[src/rtl/chargen.sv]
// RFC 864 character generator. Emits LINE_LEN printable characters per line
// followed by CR LF over a valid/ready byte interface. Each line starts one
// character later in the FIRST..LAST rotation than the previous line.
module chargen #(
  parameter int unsigned LINE_LEN = 72,
  parameter logic [7:0]  FIRST    = 8'h20,
  parameter logic [7:0]  LAST     = 8'h7E
) (
  input  logic        clk,
  input  logic        rst,
  input  logic        en,
  input  logic        ready,
  output logic [7:0]  data,
  output logic        valid,
  output logic [15:0] lines
);

  // state_q names the kind of byte being offered (valid=1) or the kind of
  // byte to offer on resume (valid=0). IDLE means "start of a line".
  localparam logic [1:0] IDLE = 2'd0;
  localparam logic [1:0] CHAR = 2'd1;
  localparam logic [1:0] CR   = 2'd2;
  localparam logic [1:0] LF   = 2'd3;

  localparam logic [7:0] LAST_COL = 8'(LINE_LEN - 1);
  localparam logic [7:0] ASCII_CR = 8'h0D;
  localparam logic [7:0] ASCII_LF = 8'h0A;

  logic [1:0]  state_q, state_d;
  logic [7:0]  col_q, col_d;
  logic [7:0]  char_q, char_d;
  logic [7:0]  start_q, start_d;
  logic [15:0] lines_q, lines_d;
  logic        valid_q, valid_d;
  logic [7:0]  data_q, data_d;
  logic        xfer;

  // Next character in the rotation, wrapping LAST back to FIRST.
  function automatic logic [7:0] next_char(input logic [7:0] c);
    return (c == LAST) ? FIRST : c + 8'd1;
  endfunction

  // Byte presented for a given position in the stream.
  function automatic logic [7:0] byte_for(input logic [1:0] st, input logic [7:0] c);
    case (st)
      CR:      return ASCII_CR;
      LF:      return ASCII_LF;
      default: return c;
    endcase
  endfunction

  assign xfer = valid_q && ready;

  // Next-state logic: advance the stream position only on a transfer, and
  // offer a new byte whenever en is high and nothing is pending.
  always_comb begin
    // NOTE: every variable gets a default first so no path leaves it unassigned (no latch).
    state_d = state_q;
    col_d   = col_q;
    char_d  = char_q;
    start_d = start_q;
    lines_d = lines_q;
    valid_d = valid_q;
    data_d  = data_q;

    if (xfer) begin
      case (state_q)
        CHAR: begin
          char_d = next_char(char_q);
          if (col_q == LAST_COL) state_d = CR;
          else                   col_d   = col_q + 8'd1;
        end
        CR: state_d = LF;
        LF: begin
          start_d = next_char(start_q);
          char_d  = next_char(start_q);
          col_d   = 8'd0;
          lines_d = lines_q + 16'd1;
          state_d = en ? CHAR : IDLE;
        end
        default: ;
      endcase
      // en low lets the current byte finish, then the stream pauses here.
      valid_d = en;
    end else if (!valid_q && en) begin
      valid_d = 1'b1;
      if (state_q == IDLE) state_d = CHAR;
    end

    // Data only changes when a new byte is offered; a held byte recomputes
    // from unchanged position state and so stays put.
    if (valid_d) data_d = byte_for(state_d, char_d);
  end

  // State registers; reset forces the stream back to line 0, character FIRST.
  always_ff @(posedge clk or posedge rst) begin
    if (rst) begin
      state_q <= IDLE;
      col_q   <= 8'd0;
      char_q  <= FIRST;
      start_q <= FIRST;
      lines_q <= 16'd0;
      valid_q <= 1'b0;
      data_q  <= 8'h00;
    end else begin
      // NOTE: non-blocking assignments so every flop samples pre-edge values.
      state_q <= state_d;
      col_q   <= col_d;
      char_q  <= char_d;
      start_q <= start_d;
      lines_q <= lines_d;
      valid_q <= valid_d;
      data_q  <= data_d;
    end
  end

  assign data  = data_q;
  assign valid = valid_q;
  assign lines = lines_q;

endmodule

[config.mk]
export PLATFORM = asap7
export DESIGN_NAME = chargen
export DESIGN_NICKNAME = d
export VERILOG_FILES = /design/src/rtl/chargen.sv
export SDC_FILE = /design/constraint.sdc
export NUM_CORES = 1
export LEC_CHECK = 0
export ABC_CLOCK_PERIOD_IN_PS = 380
export BUFFER_PORTS_ARGS = -buffer_cell BUFx2_ASAP7_75t_R
export CAP_MARGIN = 20
export CELL_PAD_IN_SITES_DETAIL_PLACEMENT = 1
export CELL_PAD_IN_SITES_GLOBAL_PLACEMENT = 2
export CORE_MARGIN = 1
export CORE_UTILIZATION = 36
export CORNER = TC
export CTS_BUF_LIST = BUFx2_ASAP7_75t_R
export DETAILED_ROUTE_END_ITERATION = 6
export GPL_TIMING_DRIVEN = 0
export PLACE_DENSITY_LB_ADDON = 0.3
export REMOVE_ABC_BUFFERS = 1
export SYNTH_ARGS = -nofsm -noshare
export SYNTH_HDL_FRONTEND = slang
export SYNTH_SLANG_ARGS = --single-unit
[constraint.sdc]
# times in ps, capacitances in fF
create_clock -name clk -period 380 [get_ports clk]
set_input_delay 57 -clock clk [delete_from_list [all_inputs] [get_ports clk]]
set_output_delay 57 -clock clk [all_outputs]
set_load 0.5 [all_outputs]
==> results.txt, run 1 <==
CTS tree -> done
Relative slew slack -> 59.32%
# clock sinks -> 51
Row count -> 40
Synthesis-to-finish area growth -> 15.14%
Share of cells above drive strength 1 -> 25.54%
Ys flop type -> DFFASRHQNx1
Count leader, synth -> DFFASRHQNx1
Number of global-route vias before repair -> 2753
Hold slack -> 16.58 ps
Die Wd -> 12.89 microns
Routed vias/inst -> 6.382
Setup CP Type -> reg -> reg
Top sig layer -> M5
I/O pins -> 29
Die height -> 12.89 microns
Status -> complete, no violations
Syn_area_per_cell -> 0.1441 sq um
Clock Skews -> 8.753 ps
Count of final hold-check violations -> 0
Drt first pass iters -> 3
Max-Cap Viols -> 0
M2 WL -> 378 microns
CTS clk-pin slew, worst paths -> 46 ps
Core ar. -> 117.2 sq um
CP Data Arrival Time -> 399 ps
DRC -> 0
Comb power frac -> 38.9%
Register area -> 19.33 sq um
Num CTS Buffers -> 5
Critical path capture point type -> flop
H-tree depth -> 2
Worst Path Required -> 421 ps
Final Cycle Share -> 94.30%
First-pass GRT wire length -> 1343 microns
DR WL M3 -> 393 microns
Int Pwr -> 0.3547 mW
Power Density -> 11760 mW/mm^2
Via count -> 2859
Worst-path fanout max -> 7
Achievable frequency -> 2791 MHz
CP delay by family, top -> simple AND/OR/NAND/NOR gates
Crit-path most repeated cell -> OR5x1
Ys async rst share -> 100.0%
Yosys top cell area share -> 45.32%
Part of the power in registers -> 49.4%
Gp weighted congestion -> 0.5513
Hpwl dp -> 596.3 microns
Clk buf depth -> 2
Clk Latency, worst-skew pair -> 61 ps
Routed Antenna Nets -> 0
Hold buffers post-CTS -> 0
Warnings from Yosys -> 1
Yosys reg bits -> 51
Place WS -> -6.458 ps
Crit path buf inv count -> 0
Max IR drop VDD -> 4.305 mV
RSZ-0062 raised after global routing -> false
Tot GR Track Use -> 6.311%
Post-synth top cells -> DFFASRHQNx1 (51), INVx1 (44), NAND2x1 (17)
Overflow left after global routing -> 0
Largest net degree at the start of global routing -> 27
Final WL -> 826 microns
Slew @ Worst Pin -> 130.2 ps
CTS root buf -> BUFx2
Mapped Area -> 42.66 sq um
Seq/Total Area, Yosys -> 45.32%
Leakage -> 29.18 nW
Final WS setup -> 21.66 ps
Port Buffers -> 28
Final setup violation count -> 0
Mapped Cells -> 296
Die Area -> 166.0 sq um
Slew Limit Fails -> 0
Area leader, netlist -> DFFASRHQNx1
Slowest-stage cell, CP -> DFFASRHQNx1
Worst path cell trace -> OR2x2 -> OR5x1 -> OR5x1 -> OR4x1 -> XNOR2x1
Multi-input logic area -> 20.19 sq um
Distinct cells, synth -> 34
Min Tclk post-route -> 358.3 ps
Hold Crit Class -> in -> async
Synth top area cells -> DFFASRHQNx1 (45%), XNOR2x2 (4.9%), INVx1 (4.5%), OAI21x1 (3.6%), NAND2x1 (3.5%)
Wire length per cell -> 1.844 microns
Initial Utilization -> 36.39%
Fin nets -> 372
Worst setup SP type -> flop
Clock network fraction of design power -> 11.7%
Number of diodes -> 0
First-iteration detailed-routing DRC count -> 82
Slowest stage delay, CP -> 92 ps
M4 wire length -> 32 microns
Psw -> 0.2228 mW
Sw Share -> 38.58%
Fillers -> 735
-- cells by family (layout without fill, tap and decap cells) --
logic type	after synthesis	after routing	share of synthesized area, %
and+or+nand+nor	101	101	22.59
xor gates and xnor gates	18	18	6.869
DFF	51	51	45.32
buffers and inverters	60	82	7.280
other	1	51	0.1025
AOI/OAI and AO/OA	65	65	17.84
-- area by class of cell --
| type | count | share of cell area (%) |
|---|---|---|
| Clock buffer | 5 | 0.7421 |
| Clock inverter | 2 | 0.3265 |
| Inverter | 45 | 4.066 |
| Multi-Input combinational cell | 184 | 41.11 |
| Sequential cell | 51 | 39.36 |
| Tap cell | 80 | 4.749 |
| Tie cell | 51 | 4.541 |
| Timing Repair Buffer | 30 | 5.105 |
-- through the flow --
step | cell area, sq um | power [mW] | cells | TNS [ps] | utilization, %
6_report | 49.12 | 0.5775 | 448 | 0 | 41.90
3_5_place_dp | 48.43 | 0.5160 | 440 | -11.07 | 41.32
2_1_floorplan | 43.73 | 0.4651 | 331 | 0 | -
5_1_grt | 49.12 | 0.6042 | 448 | 0 | 41.90
3_3_place_gp | 48.10 | 0.5124 | 439 | -5.682 | 41.03
4_1_cts | 49.11 | 0.5820 | 448 | 0 | 41.89
-- worst paths after layout --
check                      cells past startpoint  startpoint  slack [ps]    endpoint
setup / recovery                               5  state_q[0]          22   lines[15]
hold / removal                                 2         rst          17    lines[2]
setup reg to reg                               5  state_q[0]          22   lines[15]
hold reg to reg                                1     data[3]          56     data[3]
max in group asynchronous                      3         rst         262  start_q[5]
min in group clk                               4          en          52     data[3]
-- sequential cells by signal, indices dropped and copies added, names as in the netlist --
| signal | count |
|---|---|
| lines | 16 |
| data | 8 |
| col_q | 8 |
| start_q | 8 |
| state_q | 2 |
| char_q | 8 |
| valid | 1 |
-- timing repair --
action                     4_1_cts  5_1_grt
setup buffers                    1        0
hold endpoints to repair         0        0
gates resized for setup          0        1
pin swaps                        0        0
setup endpoints to repair        3        2
-- power groups by stage --
stage | clock (mW) | sequential (mW) | combinational, mW
after floorplan | 0 | 0.282 | 0.183
after global placement | 0 | 0.291 | 0.221
after detailed placement | 0 | 0.292 | 0.224
after CTS | 0.0701 | 0.285 | 0.226
after global routing | 0.0748 | 0.291 | 0.239
final | 0.0677 | 0.285 | 0.225
-- cells in the final DEF, fill, tap and decap left out, types with 2 or more instances in the layout --
cell type / n
XOR2x2: 2
OR4x1: 13
TIEHIx1: 51
OAI22x1: 2
AND3x1: 7
NOR3x1: 3
OA211x2: 6
AO22x1: 3
OAI21x1: 13
NOR2x1: 11
AND5x1: 3
AO211x2: 2
AO221x1: 5
AND2x2: 11
OA21x2: 9
NAND2x1: 17
BUFx2: 33
XNOR2x1: 3
AOI21x1: 3
OR5x1: 6
AO32x1: 2
OA22x2: 2
INVx1: 43
DFFASRHQNx1: 51
AO21x1: 16
AND4x1: 4
INVx2: 2
XNOR2x2: 13
OR2x2: 9
OR3x1: 15
-- metal layers --
layer | vias to the layer above | global-route usage (%)
M7 | - | 0
M3 | 88 | 12.12
M4 | 25 | 1.354
M1 | 1097 | -
M2 | 1649 | 15.52
M5 | 0 | 1.923
M6 | 0 | 0
(Power assumes the default switching activity.)
==> run 2: changes to the inputs <==
CAP_MARGIN = not set   (was 20)
PLACE_DENSITY_LB_ADDON = 0.15   (was 0.3)
==> run 2 against run 1 <==
First-iteration DRC count is 28% higher. Register-to-register slack improved by 2 ps. Highest routed layer unchanged. Largest cell class unchanged. Wire length is 1.6% higher. Via count up 1.4%. Sequential share of layout area barely moved.
==> results.txt, run 2 (same netlist as run 1, synthesis figures left out) <==
Status -> complete, no violations
Hold Crit Class -> in -> async
Synthesis-to-finish area growth -> 15.21% (about the same)
Max IR drop VDD -> 5.366 mV (+25%)
Most frequent cells in the layout -> DFFASRHQNx1 (51), TIEHIx1 (51), INVx1 (43)
Final Util -> 41.93% (about the same)
RSZ-0062 raised after global routing -> false
Share of cells above drive strength 1 -> 25.75% (+0.20 points)
Slew @ Worst Pin -> 111.2 ps (-18.93 ps)
Min Tclk post-route -> 356.8 ps (-1.555 ps)
Relative slew slack -> 65.24% (+5.9 points)
Die Wd -> 12.89 microns (unchanged)
# clock sinks -> 51 (unchanged)
Fin Setup TNS -> 0 ps (unchanged)
Final setup violation count -> 0 (unchanged)
Final WL -> 839 microns (+1.6%)
Clk buf depth -> 2 (unchanged)
CTS clk-pin slew, worst paths -> 49 ps (+2 ps)
Drt first pass iters -> 3 (unchanged)
Overflow left after global routing -> 0 (unchanged)
Achievable frequency -> 2803 MHz (+0.44%)
Tot GR Track Use -> 6.401% (+0.090 points)
CTS tree -> done
Die height -> 12.89 microns (unchanged)
DR WL M3 -> 410 microns (+4.3%)
Routed vias/inst -> 6.454 (+1.1%)
Largest net degree at the start of global routing -> 31 (+15%)
CP Data Arrival Time -> 399 ps (about the same)
Worst Path Required -> 422 ps (about the same)
Part of the power in registers -> 49.5% (about the same)
First-pass GRT wire length -> 1361 microns (+1.3%)
First-iteration detailed-routing DRC count -> 105 (+28%)
Final instance area -> 49.15 sq um (about the same)
Comb power frac -> 38.8% (about the same)
Power Density -> 11750 mW/mm^2 (about the same)
Clock network fraction of design power -> 11.8% (about the same)
Int Pwr -> 0.3547 mW (about the same)
Die Area -> 166.0 sq um (unchanged)
Critical path capture point type -> flop
Count of final hold-check violations -> 0 (unchanged)
Setup CP Type -> reg -> reg
Placed cells -> 440 (unchanged)
Placement Cell Area -> 48.43 sq um (unchanged)
CTS root buf -> BUFx2
Initial Utilization -> 36.39% (unchanged)
Final non-filler cell total -> 449 (+0.22%)
Max-Cap Viols -> 0 (unchanged)
Port Buffers -> 28 (unchanged)
Fin nets -> 372 (unchanged)
M2 WL -> 367 microns (-2.9%)
Clock Skews -> 6.821 ps (-1.932 ps)
Via count -> 2898 (+1.4%)
Worst-path fanout max -> 7 (unchanged)
Psw -> 0.2227 mW (about the same)
Max reg flops -> 16 (unchanged)
Num CTS Buffers -> 5 (unchanged)
Core ar. -> 117.2 sq um (unchanged)
H-tree depth -> 2 (unchanged)
Row count -> 40 (unchanged)
Final Cycle Share -> 93.89% (-0.41 points)
I/O pins -> 29 (unchanged)
Number of diodes -> 0 (unchanged)
Worst setup SP type -> flop
DRC -> 0 (unchanged)
Number of global-route vias before repair -> 2766 (+0.47%)
Slew Limit Fails -> 0 (unchanged)
Wire length per cell -> 1.869 microns (+1.3%)
Sw Share -> 38.57% (about the same)
M4 wire length -> 39 microns (+22%)
Leakage -> 29.18 nW (unchanged)
Hpwl dp -> 621.5 microns (+4.2%)
Routed Antenna Nets -> 0 (unchanged)
Hold buffers post-CTS -> 0 (unchanged)
Gp weighted congestion -> 0.5470 (-0.78%)
Clk Latency, worst-skew pair -> 59 ps (about the same)
run 2: area by class of cell:
type	count	area [sq um]
tap	80	2.333
inverter	45	1.997
multi-input combinational	184	20.19
sequential	51	19.33
fill	754	68.07
tie	51	2.231
clock buffer	5	0.3645
clock inverter	3	0.1895
timing repair buffer	30	2.508
run 2: what timing repair did:
action | CTS | global route
gates resized for setup | 0 | 1
setup buffers | 1 | 0
gates cloned | 0 | 0
endpoints found under the setup margin | 3 | 3
run 2: metrics by stage:
step / power, mW / setup slack [ps] / hold WS [ps]
after floorplan: 0.4651 / 41.58 / 55.08
after global placement: 0.5140 / -9.918 / 58.53
final: 0.5774 / 23.22 / 7.792
after CTS: 0.5837 / 6.875 / 8.506
after global routing: 0.6058 / 13.11 / 5.583
after detailed placement: 0.5175 / -11.39 / 59.05
run 2: power by group through the flow:
| stage | registers [mW] | clock network (mW) | logic [mW] |
|---|---|---|---|
| final | 0.286 | 0.0678 | 0.224 |
| after global routing | 0.292 | 0.0756 | 0.238 |
| after CTS | 0.286 | 0.0708 | 0.226 |
| after detailed placement | 0.293 | 0 | 0.225 |
| after global placement | 0.292 | 0 | 0.222 |
| after floorplan | 0.282 | 0 | 0.183 |
run 2: metal layers:
metal / vias up / global-route usage, % / part of all wire [%]
M3: 92 / 12.55 / 49
M6: 0 / 0 / 0
M5: 0 / 1.798 / 2.6
M4: 26 / 1.740 / 4.6
M7: - / 0 / 0
M1: 1100 / - / -
M2: 1680 / 15.21 / 44
run 2: worst paths after layout:
path / slack (ps) / from / end / depth (start not counted)
worst max-delay path: 23 / state_q[0] / lines[15] / 5
worst min-delay path: 8 / rst / lines[6] / 2
worst max register to register: 23 / state_q[0] / lines[15] / 5
worst min register to register: 57 / data[1] / data[1] / 1
max in group asynchronous: 268 / rst / start_q[5] / 3
min in group clk: 53 / en / data[3] / 4
run 2: critical path: stages (launching register included):
cell	delay (ps)
DFFASRHQNx1	92
OR2x2	39
OR5x1	65
OR5x1	77
OR4x1	50
XNOR2x1	14
==> run 3: changes to the inputs <==
PLACE_DENSITY = 0.77   (was not set)
PLACE_DENSITY_LB_ADDON = not set   (was 0.15)
==> run 3 against run 2 <==
First-iteration DRC count fell by 42%. Combinational power barely moved. Clock skew rose by 1.5 ps. Largest cell class unchanged. Core utilization barely moved. Wire length fell by 1.7%. Flip-flop and latch count did not move.
==> results.txt, run 3 (same netlist as run 1, synthesis figures left out) <==
Slew Limit Fails -> 0 (unchanged)
Worst-path fanout max -> 7 (unchanged)
Wire length per cell -> 1.837 microns (-1.7%)
Hpwl dp -> 598.2 microns (-3.7%)
Hold Crit Class -> in -> async
CTS tree -> done
Min Tclk post-route -> 359.1 ps (+2.306 ps)
Slowest-stage cell, CP -> DFFASRHQNx1
Routed Antenna Nets -> 0 (unchanged)
Share of cells above drive strength 1 -> 25.75% (unchanged)
Routed vias/inst -> 6.425 (-0.45%)
Number of global-route vias before repair -> 2706 (-2.2%)
Status -> complete, no violations
Fin nets -> 372 (unchanged)
Largest net degree at the start of global routing -> 30 (-3.2%)
Num CTS Buffers -> 5 (unchanged)
Initial Utilization -> 36.39% (unchanged)
Power Density -> 11790 mW/mm^2 (+0.33%)
Count of final hold-check violations -> 0 (unchanged)
CP delay by family, top -> simple AND/OR/NAND/NOR gates
Max IR drop VDD -> 4.017 mV (-25%)
CP Data Arrival Time -> 403 ps (+5 ps)
Die Wd -> 12.89 microns (unchanged)
H-tree depth -> 2 (unchanged)
Relative slew slack -> 65.94% (+0.71 points)
Slew @ Worst Pin -> 109.0 ps (-2.262 ps)
Number of diodes -> 0 (unchanged)
Via count -> 2885 (-0.45%)
Max-Cap Viols -> 0 (unchanged)
Clk buf depth -> 2 (unchanged)
Crit-path most repeated cell -> OR5x1
Port Buffers -> 28 (unchanged)
Fillers -> 750 (-0.53%)
Hold buffers post-CTS -> 0 (unchanged)
Placed cells -> 440 (unchanged)
Row count -> 40 (unchanged)
Fin Setup TNS -> 0 ps (unchanged)
M2 WL -> 345 microns (-6.0%)
Crit path buf inv count -> 0 (unchanged)
Final Cycle Share -> 94.50% (+0.61 points)
Max reg flops -> 16 (unchanged)
Synthesis-to-finish area growth -> 15.31% (about the same)
Top sig layer -> M5
Die height -> 12.89 microns (unchanged)
Gp weighted congestion -> 0.5527 (+1.0%)
Setup CP Type -> reg -> reg
I/O pins -> 29 (unchanged)
Drt first pass iters -> 3 (unchanged)
First-pass GRT wire length -> 1353 microns (-0.59%)
Overflow left after global routing -> 0 (unchanged)
Leakage -> 29.26 nW (+0.26%)
Worst setup SP type -> flop
M4 wire length -> 47 microns (+21%)
DRC -> 0 (unchanged)
Worst path cell trace -> OR2x2 -> OR5x1 -> OR5x1 -> OR4x1 -> XNOR2x1
Clk Latency, worst-skew pair -> 62 ps (+2 ps)
Achievable frequency -> 2785 MHz (-0.64%)
Worst Path Required -> 424 ps (+2 ps)
# clock sinks -> 51 (unchanged)
Tot GR Track Use -> 6.307% (-0.094 points)
Final WL -> 825 microns (-1.7%)
Final setup violation count -> 0 (unchanged)
CTS root buf -> BUFx2
Die Area -> 166.0 sq um (unchanged)
Clock Skews -> 8.322 ps (+1.501 ps)
Final non-filler cell total -> 449 (unchanged)
DR WL M3 -> 404 microns (-1.5%)
Core ar. -> 117.2 sq um (unchanged)
Most frequent cells in the layout -> DFFASRHQNx1 (51), TIEHIx1 (51), INVx1 (43)
Slowest stage delay, CP -> 92 ps (about the same)
RSZ-0062 raised after global routing -> false
CTS clk-pin slew, worst paths -> 47 ps (-2 ps)
First-iteration detailed-routing DRC count -> 61 (-42%)
Critical path capture point type -> flop
==> run 3: where the power goes <==
group | internal, mW | switching [mW] | total (mW)
logic | 0.124 | 0.100 | 0.224
clock network | 0.0171 | 0.0530 | 0.0701
registers | 0.215 | 0.0711 | 0.286
total | 0.356 | 0.224 | 0.580
==> run 3: path summary, 6_finish.rpt <==
kind | endpoint | cells after the start | slack [ps] | from
min in group clk | data[3] | 4 | 49 | en
setup reg to reg | lines[15] | 5 | 21 | state_q[0]
hold / removal | lines[6] | 2 | 12 | rst
hold reg to reg | data[3] | 1 | 55 | data[3]
setup / recovery | lines[15] | 5 | 21 | state_q[0]
max in group asynchronous | start_q[5] | 3 | 278 | rst
==> run 3: what timing repair did <==
item / 4_1_cts / 5_1_grt
gates resized for setup: 0 / 1
setup buffers: 1 / 0
setup endpoints to repair: 3 / 3
pin swaps: 0 / 0
==> run 3: metrics by stage <==
stage                     utilization, %  area, sq um  setup WS (ps)  hold WS (ps)  power [mW]
after detailed placement           41.32        48.43         -9.677         57.22      0.5163
after floorplan                        -        43.73          41.58         55.08      0.4651
after CTS                          41.95        49.18          9.445         11.51      0.5848
after global routing               41.97        49.19          11.15         8.568      0.6076
final                              41.97        49.19          20.91         11.98      0.5798
after global placement             41.03        48.10         -8.553         57.50      0.5117
==> run 3: cell type report <==
class                   count  area (sq um)  share of cell area [%]
clock buffers               5        0.3645                  0.7410
clock inverters             3        0.2333                  0.4742
inverters                  45         1.997                   4.060
multi-input cells         184         20.19                   41.05
flip-flops and latches     51         19.33                   39.30
well taps                  80         2.333                   4.742
tie cells                  51         2.231                   4.535
repair buffers             30         2.508                   5.098
==> run 3: per-layer routing <==
metal	vias to the layer above	GRT usage, %
M1	1098	-
M7	-	0
M4	26	1.329
M3	117	12.60
M6	0	0
M2	1644	14.69
M5	0	2.198
